**config.mk**
```make
export PLATFORM = asap7
export DESIGN_NAME = tt_io_hub
export DESIGN_NICKNAME = d
export VERILOG_FILES = /design/src/rtl/tt_io_pkg.sv /design/src/rtl/tt_debounce.sv /design/src/rtl/tt_io_hub.sv
export SDC_FILE = /design/constraint.sdc
export NUM_CORES = 1
export LEC_CHECK = 0
export BUFFER_PORTS_ARGS = -buffer_cell BUFx2_ASAP7_75t_R
export CORE_AREA = 1.5 1.5 12.1 14.9
export CORNER = BC
export DETAILED_ROUTE_END_ITERATION = 7
export DIE_AREA = 0 0 13.6 16.4
export PLACE_DENSITY = 0.85
export SLEW_MARGIN = 20
export SYNTH_ARGS = -nofsm -noshare
export SYNTH_HDL_FRONTEND = slang
export SYNTH_HIERARCHICAL = 1
export SYNTH_MINIMUM_KEEP_SIZE = 0
export SYNTH_SLANG_ARGS = --single-unit
```
**constraint.sdc**
```tcl
# times in ps, capacitances in fF
create_clock -name clock -period 441 [get_ports clock]
set_input_delay 88.2 -clock clock [delete_from_list [all_inputs] [get_ports clock]]
set_output_delay 88.2 -clock clock [all_outputs]
set_load 0.5 [all_outputs]
```
**src/rtl/tt_io_pkg.sv**
```systemverilog
// tt_io_pkg: shared definitions for the tt_io_hub tile.
//   addr_e   - command register addresses, selected by debounced ui_in[2:1]
//   mode_e   - io_uo_out source selection held in the MODE register
//   *_RST    - register values after reset
package tt_io_pkg;

    typedef enum logic [1:0] {
        ADDR_MODE  = 2'd0,
        ADDR_OE    = 2'd1,
        ADDR_OUT   = 2'd2,
        ADDR_PRESC = 2'd3
    } addr_e;

    typedef enum logic [1:0] {
        MODE_INPUTS  = 2'd0,
        MODE_COUNTER = 2'd1,
        MODE_EDGES   = 2'd2,
        MODE_LOOP    = 2'd3
    } mode_e;

    localparam mode_e      MODE_RST  = MODE_INPUTS;
    localparam logic [7:0] OE_RST    = 8'h00;
    localparam logic [7:0] OUT_RST   = 8'h00;
    localparam logic [7:0] PRESC_RST = 8'h00;

endpackage

```
**src/rtl/tt_debounce.sv**
```systemverilog
// tt_debounce: per-bit synchroniser followed by a tick-sampled debouncer.
//   clock, reset  - system clock, synchronous active-high reset
//   din[WIDTH]    - asynchronous inputs
//   dout[WIDTH]   - channels below DEB_CH debounced, the rest synchronised only
// A shared counter produces one sample tick every 2^DEBOUNCE_BITS clocks; a
// channel's output only follows its input once two consecutive ticks agree.
module tt_debounce #(
    parameter int unsigned WIDTH         = 8,
    parameter int unsigned DEB_CH        = 8,
    parameter int unsigned SYNC_STAGES   = 2,
    parameter int unsigned DEBOUNCE_BITS = 16
) (
    input  logic             clock,
    input  logic             reset,
    input  logic [WIDTH-1:0] din,
    output logic [WIDTH-1:0] dout
);

    logic [SYNC_STAGES-1:0][WIDTH-1:0] sync_q, sync_d;
    logic [DEBOUNCE_BITS-1:0]          tick_cnt_q, tick_cnt_d;
    logic [DEB_CH-1:0]                 samp_q, samp_d;
    logic [DEB_CH-1:0]                 deb_q, deb_d;
    logic [WIDTH-1:0]                  s;
    logic [DEB_CH-1:0]                 s_lo;
    logic [DEB_CH-1:0]                 stable;
    logic                              tick;

    always_comb begin
        sync_d     = {sync_q[SYNC_STAGES-2:0], din};
        s          = sync_q[SYNC_STAGES-1];
        tick_cnt_d = tick_cnt_q + 1'b1;
        // Counter reaches all-ones on the 2^N-th clock after reset release.
        tick       = &tick_cnt_q;
        s_lo       = s[DEB_CH-1:0];
        stable     = ~(s_lo ^ samp_q);
        samp_d     = samp_q;
        deb_d      = deb_q;
        if (tick) begin
            samp_d = s_lo;
            deb_d  = (s_lo & stable) | (deb_q & ~stable);
        end
        dout             = s;
        dout[DEB_CH-1:0] = deb_q;
    end

    always_ff @(posedge clock) begin
        if (reset) begin
            sync_q     <= '0;
            tick_cnt_q <= '0;
            samp_q     <= '0;
            deb_q      <= '0;
        end else begin
            sync_q     <= sync_d;
            tick_cnt_q <= tick_cnt_d;
            samp_q     <= samp_d;
            deb_q      <= deb_d;
        end
    end

endmodule

```
**src/rtl/tt_io_hub.sv**
```systemverilog
// tt_io_hub: tile top with debounced inputs, a 4-register command interface,
// a prescaled free-running counter, an edge counter and a selectable output.
//   clock, reset  - system clock, synchronous active-high reset
//   io_ui_in      - [0] strobe, [2:1] register address, [7] edge-count source
//   io_uo_out     - registered output, source chosen by MODE
//   io_uio_in     - write data for register commands
//   io_uio_out    - OUT register
//   io_uio_oe     - OE register (1 = drive)
module tt_io_hub
    import tt_io_pkg::*;
#(
    parameter int unsigned SYNC_STAGES   = 2,
    parameter int unsigned DEBOUNCE_BITS = 16,
    parameter int unsigned NUM_CH        = 8,
    parameter int unsigned CNT_WIDTH     = 24
) (
    input  logic       clock,
    input  logic       reset,
    input  logic [7:0] io_ui_in,
    output logic [7:0] io_uo_out,
    input  logic [7:0] io_uio_in,
    output logic [7:0] io_uio_out,
    output logic [7:0] io_uio_oe
);

    logic [7:0]           deb;
    mode_e                mode_q, mode_d;
    logic [7:0]           oe_q, oe_d;
    logic [7:0]           out_q, out_d;
    logic [7:0]           presc_q, presc_d;
    logic [7:0]           pcnt_q, pcnt_d;
    logic [CNT_WIDTH-1:0] cnt_q, cnt_d;
    logic [7:0]           edge_cnt_q, edge_cnt_d;
    logic                 strobe_prev_q, strobe_prev_d;
    logic                 edge_prev_q, edge_prev_d;
    logic [7:0]           uo_q, uo_d;
    logic                 wr;
    addr_e                addr;

    tt_debounce #(
        .WIDTH         (8),
        .DEB_CH        (NUM_CH),
        .SYNC_STAGES   (SYNC_STAGES),
        .DEBOUNCE_BITS (DEBOUNCE_BITS)
    ) u_debounce (
        .clock (clock),
        .reset (reset),
        .din   (io_ui_in),
        .dout  (deb)
    );

    always_comb begin
        mode_d        = mode_q;
        oe_d          = oe_q;
        out_d         = out_q;
        presc_d       = presc_q;
        edge_cnt_d    = edge_cnt_q;
        cnt_d         = cnt_q;
        strobe_prev_d = deb[0];
        edge_prev_d   = deb[7];
        addr          = addr_e'(deb[2:1]);
        wr            = deb[0] & ~strobe_prev_q;

        if (wr) begin
            case (addr)
                ADDR_MODE:  mode_d  = mode_e'(io_uio_in[1:0]);
                ADDR_OE:    oe_d    = io_uio_in;
                ADDR_OUT:   out_d   = io_uio_in;
                ADDR_PRESC: presc_d = io_uio_in;
                default:    ;
            endcase
        end

        if (pcnt_q == presc_q) begin
            pcnt_d = '0;
            cnt_d  = cnt_q + 1'b1;
        end else begin
            pcnt_d = pcnt_q + 1'b1;
        end
        // A PRESC write restarts the prescale count but leaves any
        // counter increment already due this cycle in place.
        if (wr && addr == ADDR_PRESC) begin
            pcnt_d = '0;
        end

        if (deb[7] && !edge_prev_q) begin
            edge_cnt_d = edge_cnt_q + 1'b1;
        end

        uo_d = '0;
        case (mode_q)
            MODE_INPUTS:  uo_d = deb;
            MODE_COUNTER: uo_d = cnt_q[CNT_WIDTH-1 -: 8];
            MODE_EDGES:   uo_d = edge_cnt_q;
            MODE_LOOP:    uo_d = out_q;
            default:      uo_d = '0;
        endcase
    end

    always_ff @(posedge clock) begin
        if (reset) begin
            mode_q        <= MODE_RST;
            oe_q          <= OE_RST;
            out_q         <= OUT_RST;
            presc_q       <= PRESC_RST;
            pcnt_q        <= '0;
            cnt_q         <= '0;
            edge_cnt_q    <= '0;
            strobe_prev_q <= 1'b0;
            edge_prev_q   <= 1'b0;
            uo_q          <= '0;
        end else begin
            mode_q        <= mode_d;
            oe_q          <= oe_d;
            out_q         <= out_d;
            presc_q       <= presc_d;
            pcnt_q        <= pcnt_d;
            cnt_q         <= cnt_d;
            edge_cnt_q    <= edge_cnt_d;
            strobe_prev_q <= strobe_prev_d;
            edge_prev_q   <= edge_prev_d;
            uo_q          <= uo_d;
        end
    end

    assign io_uo_out  = uo_q;
    assign io_uio_out = out_q;
    assign io_uio_oe  = oe_q;

endmodule
```
Word-level counts from Yosys, hierarchy flattened
Index checks and enable logic that the tools add are counted.
W data, S select, Z words.
- memories: 0
- latch bits: 0
- logic and storage cells: 46
- register bits after elaboration: 124
- output and inout bits: 24
- memory bits (writable): 0
- ROM bits: 0
- reduce and logical (&&, ||, !) cells: 11
- shift-type cells: 0
- bitwise operators: 8
- multiplexer cells: 1
- multipliers: 0
- $add $sub $neg: 4
- $lt $le $gt $ge: 0
- equal/unequal tests: 7
- div/mod/pow operators: 0
- operators with widths (operator ; count):
    $pmux W8 S4 ; 1
    $add A24 B1 Y24 const B ; 1
    $add A16 B1 Y16 const B ; 1
    $add A8 B1 Y8 const B ; 2
    $and A8 B8 Y8 ; 2
    $not A8 Y8 ; 2
    $reduce_and A16 Y1 ; 1
    $eq A2 B2 Y1 const B ; 4
    $eq A8 B8 Y1 ; 1
    $or A8 B8 Y8 ; 1
    $reduce_and A2 Y1 ; 4
    $xor A8 B8 Y8 ; 1
    $eq A2 B1 Y1 const B ; 2
    $logic_not A2 Y1 ; 2
    $reduce_or A3 Y1 ; 1
    $logic_and A1 B1 Y1 ; 2
    $and A1 B1 Y1 ; 1
    $logic_not A1 Y1 ; 1
    $not A1 Y1 ; 1

Depth between registers and ports, before layout
Gate-level depths: netlist of the first run.
- depth in word-level cells: 5
- mapped depth: 7
- gate-level depth less buffers: 6

Cells and area by module
The synthesis of the first run kept the hierarchy.
- by module, submodules not included (module ; cells an instance ; area an instance (um^2) ; instances):
    tt_io_hub ; 399 ; 53.188 ; 1
    tt_debounce ; 182 ; 28.664 ; 1

Least setup slack after synthesis of the first run
OpenSTA, ideal clock, no wires.
- path kind: input-to-reg
- from: in reset
- to: reg pcnt_q[2]
- required time: 425.7 ps
- library setup time: 15.3 ps
- cell stages on the path: 4
- path slack: 240.3 ps
- arrival: 185.3 ps
- path buffers: 1
- path through: BUFx2 -> INVx1 -> AND3x1 -> AND3x1
- word-level cells in the longest chain between the ends: 1
- ends and longest elaborated chain (item ; RTL line ; text):
    from (decl) ; tt_io_hub.sv:18 ; input logic reset,
    $reduce_or A3 Y1 (no source line) ; - ;
    to (signal assigned) ; tt_io_hub.sv:117 ; pcnt_q <= pcnt_d;
    to (decl) ; tt_io_hub.sv:31 ; logic [7:0] pcnt_q, pcnt_d;
Every way passes these cells.
A chain may end at the register's enable or synchronous reset.

Worst setup path in the final report of the first run
- from: reg u_debounce.deb_q[0] (netlist: u_debounce/dout[0])
- to: reg pcnt_q[3]
- word-level cells in the longest chain between the ends: 3
- ends and longest elaborated chain (item ; RTL line ; text):
    from (decl) ; tt_debounce.sv:22 ; logic [DEB_CH-1:0] deb_q, deb_d;
    from (signal assigned) ; tt_debounce.sv:51 ; deb_q <= '0;
    from (signal assigned) ; tt_debounce.sv:56 ; deb_q <= deb_d;
    $and A1 B1 Y1 ; tt_io_hub.sv:62 ; wr = deb[0] & ~strobe_prev_q;
    $logic_and A1 B1 Y1 ; tt_io_hub.sv:82 ; if (wr && addr == ADDR_PRESC) begin
    $reduce_or A3 Y1 (no source line) ; - ;
Every way passes these cells.

==> metrics, run 1 <==
fraction of layout cells with a size suffix above 1=0.3429; FFs w/ async S/R, synth=0; P_int=between 700 and 800 uW; Final HPWL DP=slightly below 1000 um; chip height=~16 um; switching power total=around 220 uW; total number of H-tree levels=4; post-synthesis cell count=around 580; switch share=0.2205; area grow syn2layout=12.24%; gr ovfl total=0; DRT Pass-1 Iters=4; TritonCTS clock tree=built; actual slew at the worst max-slew pin=196.9 ps; most common cell in the netlist=DFFHQNx1; WL/cell=around 1.9 um; RSZ-0062 raised after global routing=no; fin crit share=0.5441; share of total power in the clock network=0.549; cts bufs inserted=17; cell repeated most along the worst path=AND3x1; number of gates resized after cts=0; synth unique cells=34; All-Layer GR Usage=0.07894; Yosys top cell by area=DFFHQNx1; Hold Violations, Final=0; I/O pins=42; DR WL M4=around 120 um; Setup Buffers After CTS=0; CTS Buffer Depth=2; Setup Viol. Count Final=0; #FFs+latches synth=124; Synth area leaders=DFFHQNx1 (44%), AND3x1 (5.1%), OA211x2 (5.0%); Placed Cells incl. Taps=just under 700; Routed Antenna Nets=0; Initial Utilization=0.5845; clk slew on worst S/H paths=between 10 and 15 ps; fin cells=around 720; slew margin rel.=0.3846; CP max stage delay=63 ps; WL M3=between 700 and 800 um; status=finished, final reports clean; Worst IR Drop VDD=0.004279 V; M2 wire length=between 500 and 600 um; CP required=494 ps; Synth Flop Type=DFFHQNx1; number of port buffers=slightly above 40; CP Launch Type=flop; vias in the first global route=between 4k and 5k; Gate power share=0.022; antenna cells=0; DRC Markers=0; Core ar.=140.0 um^2; Pwr Density=10,990 nW/um^2; crit path cell chain=INVx1 > AND3x1 > NAND2x1 > AND3x1 > AND3x1; Netlist Area Pre-Place=between 80 and 90 um^2; Layout Nets=about 630; hold_buf cts=0; Die W=between 10 and 15 um; crit-path max FO=17; Avg Synthesized Cell Area=roughly 0.14 um^2; largest net degree at the start of global routing=between 60 and 70; CP endpoint kind=flop; filler instances=around 610; share of power burned in registers=0.429; Pleak=~0.058 uW; die area=approximately 220 um^2; worst-skew pair later-pin latency=approximately 63 ps; first-pass GRT wire length=roughly 2300 um; max cap viols=0; fmax=roughly 4200 MHz; TNS Setup=0 ps; Final min period=between 200 and 250 ps; Synth warnings=33; WS Path Type=flop to flop; Min Hold Slack=between 30 and 40 ps; critical path arrival=approximately 290 ps; RD Place Congestion=slightly above 0.5; top-area cell type share of the netlist area=0.4418; Hold/Removal Path Class=flop to flop; Worst Path Buf+Inv=1; Pins Over Slew Limit=0; FP Rows=between 40 and 50; root buf cell=BUFx4; Post-synth top cells=DFFHQNx1 (124), INVx1 (52), AND3x1 (48); largest delay contributor family on the critical path=simple AND/OR/NAND/NOR gates; DRT Wirelength=roughly 1400 um; slowest CP cell=NAND2x1; Synth Net Count=599; sequential fraction of the synthesis area=0.4418; initial DRC count=approximately 110; via count=roughly 5.1k; worst setup skew after layout=4.950 ps; vias per std cell=7.030; Sink Count=between 100 and 150
[per-stage QoR]
| step | util | power, uW | setup WS [ps] | instance area (um^2) |
|---|---|---|---|---|
| 2_1_floorplan | - | 462.7 | 240.3 | 81.85 |
| 3_3_place_gp | 0.6078 | 467.9 | 149.7 | 85.10 |
| 4_1_cts | 0.6561 | 1012 | 204.8 | 91.87 |
| 6_report | 0.6561 | 1009 | 201.1 | 91.87 |
| 3_5_place_dp | 0.6078 | 468.3 | 145.9 | 85.10 |
| 5_1_grt | 0.6561 | 1026 | 194.9 | 91.87 |
[layout by cell type, fill, tap and decap left out, types with 14 or more instances in the layout]
cell type and count:
XOR2x2 16, AND3x1 48, AOI21x1 16, AO21x1 32, INVx1 52, NAND2x1 44, OA211x2 35, BUFx10 16
NOR2x1 30, AND2x2 31, OAI21x1 14, DFFHQNx1 124, OR3x1 16, BUFx2 41
[worst paths after layout]
| kind | startpoint | to | slack, ps | cells past startpoint |
|---|---|---|---|---|
| worst max register to register | u_debounce/dout[0] | pcnt_q[3] | 201 | 5 |
| worst min-delay path | u_debounce/sync_d[8] | u_debounce/s[0] | 31 | 1 |
| worst min register to register | u_debounce/sync_d[8] | u_debounce/s[0] | 31 | 1 |
| worst max-delay path | u_debounce/dout[0] | pcnt_q[3] | 201 | 5 |
[logic make-up (layout without fill, tap and decap cells)]
group / after synthesis / count (layout) / share of synthesized area
buffers and inverters: 84 / 127 / 0.06163
AND/OR/NAND/NOR: 211 / 211 / 0.2389
flip-flops: 124 / 124 / 0.4418
XOR/XNOR: 28 / 28 / 0.05504
AO/OA/AOI/OAI: 134 / 134 / 0.2027
[registers in the layout, indices dropped and copies added (netlist names)]
name / count
u_debounce/s: 8
mode_q: 2
cnt_q: 24
u_debounce/tick_cnt_q: 16
u_debounce/sync_d: 8
edge_cnt_q: 8
presc_q: 8
edge_prev_q: 1
strobe_prev_q: 1
u_debounce/samp_q: 8
io_uio_out: 8
pcnt_q: 8
io_uio_oe: 8
io_uo_out: 8
u_debounce/dout: 8
[power groups by stage]
stage / logic (uW) / registers, uW / clock network, uW
floorplan: 17.0 / 446 / 0
global placement: 21.8 / 446 / 0
detailed placement: 22.1 / 446 / 0
CTS: 22.3 / 433 / 556
global route: 23.3 / 433 / 570
finish: 22.2 / 433 / 554
[area by class of cell]
cell class                      instances  area (um^2)  area share
Tap cell                               98        2.858     0.03111
Inverter                               52        2.274     0.02476
Timing Repair Buffer                   43        3.164     0.03444
Clock inverter                          9        1.618     0.01762
Sequential cell                       124        36.16      0.3936
Multi-Input combinational cell        373        40.65      0.4425
Clock buffer                           23        5.147     0.05602
[metal layers]
layer | share of wire | GRT usage | up-vias
M7 | 0 | 0 | -
M3 | 0.52 | 0.1655 | 217
M1 | - | - | 2041
M2 | 0.37 | 0.1641 | 2779
M5 | 0.028 | 0.02264 | 0
M6 | 0 | 0 | 0
M4 | 0.083 | 0.03098 | 39
Power figures use the tool's default switching activity.
==> inputs of run 2 (changes only) <==
Clock period 441 ps to 245 ps, I/O delays scaled along.
==> metrics, run 2 (synthesis gave the netlist of run 1 again) <==
status=finished, final reports clean; clk slew on worst S/H paths=12 ps; WS Path Type=flop to flop; Final HPWL DP=approximately 980 um; fraction of layout cells with a size suffix above 1=0.3634; share of total power in the clock network=0.573; dpl cell area=around 86 um^2; DRT Wirelength=between 1000 and 1500 um; filler instances=about 630; Top reg by flops=cnt_q; Largest regs=cnt_q: 24 flops, u_debounce/tick_cnt_q: 16 flops; max cap viols=0; number of gates resized after cts=0; slowest CP cell=DFFHQNx1; CP max stage delay=around 50 ps; Min Hold Slack=~9 ps; FP Rows=a little under 50; share of power burned in registers=0.404; WL/cell=about 1.8 um; vias per std cell=slightly below 7; DRC Markers=0; Placed Cells incl. Taps=between 700 and 800; die area=223.0 um^2; vias in the first global route=about 5k; fmax=roughly 4500 MHz; Pins Over Slew Limit=0; All-Layer GR Usage=0.07761; Setup Viol. Count Final=0; Die W=roughly 14 um; largest delay contributor family on the critical path=simple AND/OR/NAND/NOR gates; CP endpoint kind=flop; WL M3=699 um; slew margin rel.=0.7123; chip height=16.40 um; Initial Utilization=0.5845; critical path arrival=274 ps; M3 Use GR=0.1595; commonest non-fill, non-tap cell in the layout=DFFHQNx1; TNS Setup=0 ps; cts bufs inserted=17; Pwr Density=between 20,000 and 25,000 nW/um^2; Routed Antenna Nets=0; Hold Violations, Final=0; DR WL M4=around 120 um; gr busiest metal=M2; number of port buffers=just over 40; crit path cell chain=XNOR2x2 > AND4x1 > AND3x1 > AND3x1 > OA21x2; actual slew at the worst max-slew pin=between 90 and 100 ps; P_int=roughly 1600 uW; Setup Buffers After CTS=0; root buf cell=BUFx4; Worst IR Drop VDD=~0.009 V; first-pass GRT wire length=between 2000 and 2500 um; Final min period=221.1 ps; TritonCTS clock tree=built; switch share=0.1957; Hold/Removal Path Class=primary input to flop; area grow syn2layout=14.39%; M4 Use GR=0.02846; total number of H-tree levels=4; GRT M2 Usage=0.1679; switching power total=around 380 uW; via count=just over 5k; cell repeated most along the worst path=AND3x1; worst-skew pair later-pin latency=slightly above 60 ps; most frequent cells in the layout=DFFHQNx1 (124), INVx1 (52), BUFx2 (50), AND3x1 (48), NAND2x1 (44); Core ar.=~140 um^2; RSZ-0062 raised after global routing=no; largest net degree at the start of global routing=23; Pwr Total=around 1900 uW; antenna cells=0; Gate power share=0.023; CP Launch Type=flop; CP required=298 ps; fin crit share=0.9026; M2 wire length=508 um; worst setup skew after layout=slightly above 4 ps; Sink Count=approximately 120; CTS Buffer Depth=2; max reg flops=24; Worst Path Buf+Inv=0; I/O pins=42; fin cells=742; Layout Nets=between 600 and 700; RD Place Congestion=approximately 0.53; Pleak=~0.060 uW; initial DRC count=84; final instance area=about 94 um^2; crit-path max FO=11; DRT Pass-1 Iters=4; gr ovfl total=0
[run 2: changes by cell type in the layout (fill, tap and decap cells not counted), moves of 2 or more]
| cell | delta |
|---|---|
| INVx5 | -2 |
| BUFx2 | +9 |
| CKINVDCx5p33 | -2 |
| BUFx12 | +2 |
| BUFx3 | +12 |
| BUFx24 | +2 |
| INVx3 | +2 |
| BUFx4f | -2 |
[run 2: per-stage QoR]
stage,worst slack [ps],utilization
6_report,23.87,0.6687
5_1_grt,20.05,0.6687
4_1_cts,25.77,0.6682
3_5_place_dp,22.99,0.6153
3_3_place_gp,26.55,0.6153
2_1_floorplan,44.40,-
[run 2: power groups by stage]
stage          sequential [uW]  clock (uW)  combinational (uW)
3_5_place_dp               803           0                40.6
2_1_floorplan              802           0                30.6
5_1_grt                    780        1140                45.5
4_1_cts                    780        1110                43.3
6_report                   780        1110                43.5
3_3_place_gp               803           0                40.3
[run 2: routing by layer]
| layer | share of wire | up-vias |
|---|---|---|
| M5 | 0.021 | 0 |
| M4 | 0.085 | 33 |
| M1 | - | 2081 |
| M6 | 0 | 0 |
| M7 | 0 | - |
| M2 | 0.38 | 2721 |
| M3 | 0.52 | 242 |
[run 2: repair_timing]
item | CTS | global route
endpoints found under the hold margin | 7 | 1
setup endpoints to repair | 0 | 0
hold buffers | 7 | 1
[run 2: cell type report]
type                       count  area (um^2)  share of cell area
clock buffer                  26        6.328             0.06758
clock inverter                 6       0.5686            0.006073
inverter                      52        2.274             0.02429
multi-input combinational    373        40.65              0.4341
sequential                   124        36.16              0.3862
tap                           98        2.858             0.03052
timing repair buffer          63        4.797             0.05123
[run 2: final timing paths]
path / slack [ps] / to / start / cells after the start
max: 24 / cnt_q[20] / pcnt_q[4] / 5
min: 9 / u_debounce/s[4] / reset / 2
max reg2reg: 24 / cnt_q[20] / pcnt_q[4] / 5
min reg2reg: 32 / u_debounce/s[0] / u_debounce/sync_d[8] / 1
==> inputs of run 3 (changes only) <==
==> constraint.sdc (replaced) <==
# times in ps, capacitances in fF
create_clock -name clock -period 245 [get_ports clock]
set_input_delay 0 -clock clock [delete_from_list [all_inputs] [get_ports clock]]
set_output_delay 0 -clock clock [all_outputs]
set_load 0.5 [all_outputs]
==> metrics, run 3 (synthesis gave the netlist of run 1 again) <==
status=finished, final reports clean; CP Launch Type=flop; Final HPWL DP=slightly below 1000 um; largest net degree at the start of global routing=31; CP required=297 ps; hold_buf cts=81; area of the multi-input gates=around 41 um^2; commonest non-fill, non-tap cell in the layout=DFFHQNx1; vias per std cell=about 6.7; Gate power share=0.035; fmax=4494 MHz; Sink Count=between 100 and 150; Setup Buffers After CTS=0; crit-path max FO=11; Pwr Density=a little under 20,000 nW/um^2; worst-skew pair later-pin latency=between 60 and 70 ps; fin cells=814; P_int=around 1500 uW; first-pass GRT wire length=between 2000 and 2500 um; antenna cells=0; switching power total=381.5 uW; Worst IR Drop VDD=~0.011 V; DR WL M4=about 110 um; Die W=roughly 14 um; M2 wire length=556 um; Seq. cell area=36.16 um^2; gr ovfl total=0; RD Place Congestion=0.5301; initial DRC count=66; FP Rows=about 50; Final min period=approximately 220 ps; RSZ-0062 raised after global routing=no; Placed Cells incl. Taps=700; Layout Nets=roughly 720; number of port buffers=slightly above 40; actual slew at the worst max-slew pin=between 150 and 200 ps; TritonCTS clock tree=built; final worst slack=approximately 22 ps; switch share=0.2012; Hold/Removal Path Class=primary input to flop; Core ar.=roughly 140 um^2; pre-CTS setup slack=21.36 ps; r2r startpoint=pcnt_q[4]; total number of H-tree levels=4; cts bufs inserted=17; clk slew on worst S/H paths=roughly 12 ps; Pleak=around 0.063 uW; Pins Over Slew Limit=0; worst setup skew after layout=around 5.2 ps; CP endpoint kind=flop; vias in the first global route=around 5.3k; root buf cell=BUFx4; WL M3=792 um; Initial Utilization=0.5845; I/O pins=42; Top reg by flops=cnt_q; max reg flops=24; share of total power in the clock network=0.553; most frequent cells in the layout=DFFHQNx1 (124), BUFx2 (123), INVx1 (52), AND3x1 (48), NAND2x1 (44); fin crit share=0.9083; Critical Path Start=pcnt_q[4]; CTS Buffer Depth=2; chip height=between 15 and 20 um; via count=approximately 5.4k; fraction of layout cells with a size suffix above 1=0.4274; All-Layer GR Usage=0.08406; die area=223.0 um^2; share of power burned in registers=0.412; filler instances=607; WS Path Type=flop to flop; Largest regs=cnt_q: 24 flops, u_debounce/tick_cnt_q: 16 flops; Routed Antenna Nets=0; Setup Viol. Count Final=0; Hold Violations, Final=0; area grow syn2layout=20.29%; DRT Wirelength=~1500 um; critical path arrival=about 270 ps; WL/cell=~1.8 um; max cap viols=0; DRT Pass-1 Iters=3; DRC Markers=0; slew margin rel.=0.5271; number of gates resized after cts=0; hold path start=reset; TNS Setup=0 ps
[run 3: power by group through the flow]
stage | Clock (uW) | Combinational (uW) | Sequential, uW
after CTS | 1050 | 65.5 | 780
after floorplan | 0 | 30.6 | 802
after detailed placement | 0 | 40.4 | 803
final | 1050 | 66.7 | 780
after global routing | 1080 | 69.6 | 780
after global placement | 0 | 39.8 | 803
[run 3: through the flow]
stage	hold WS, ps	area, um^2	power [uW]	util
5_1_grt	2.297	98.46	1927	0.7031
3_3_place_gp	13.91	85.98	842.8	0.6140
3_5_place_dp	14.07	85.98	843.6	0.6140
6_report	2.273	98.46	1896	0.7031
2_1_floorplan	2.153	81.85	832.9	-
4_1_cts	0.9751	98.39	1898	0.7026
[run 3: worst paths after layout]
kind,to,slack (ps),cells after the start
hold / removal,u_debounce/samp_q[5],2,5
setup reg to reg,cnt_q[20],22,5
setup / recovery,cnt_q[20],22,5
hold reg to reg,u_debounce/s[5],31,1
[run 3: worst max-delay path, stage by stage (launching register included)]
cell,delay (ps)
DFFHQNx1,51
XNOR2x2,25
AND4x1,33
AND3x1,51
AND3x1,32
OA21x2,18
[run 3: cell type report]
type / count / area share
Multi-Input combinational cell: 373 / 0.4129
Sequential cell: 124 / 0.3672
Timing Repair Buffer: 135 / 0.1017
Clock buffer: 25 / 0.05938
Tap cell: 98 / 0.02902
Inverter: 52 / 0.02310
Clock inverter: 7 / 0.006664
[run 3: layer usage]
layer,global-route usage,vias to the layer above,part of all wire
M1,-,2225,-
M2,0.1786,2944,0.38
M3,0.1810,234,0.53
M4,0.02323,29,0.072
M5,0.02337,0,0.018
M6,0,0,0
M7,0,-,0
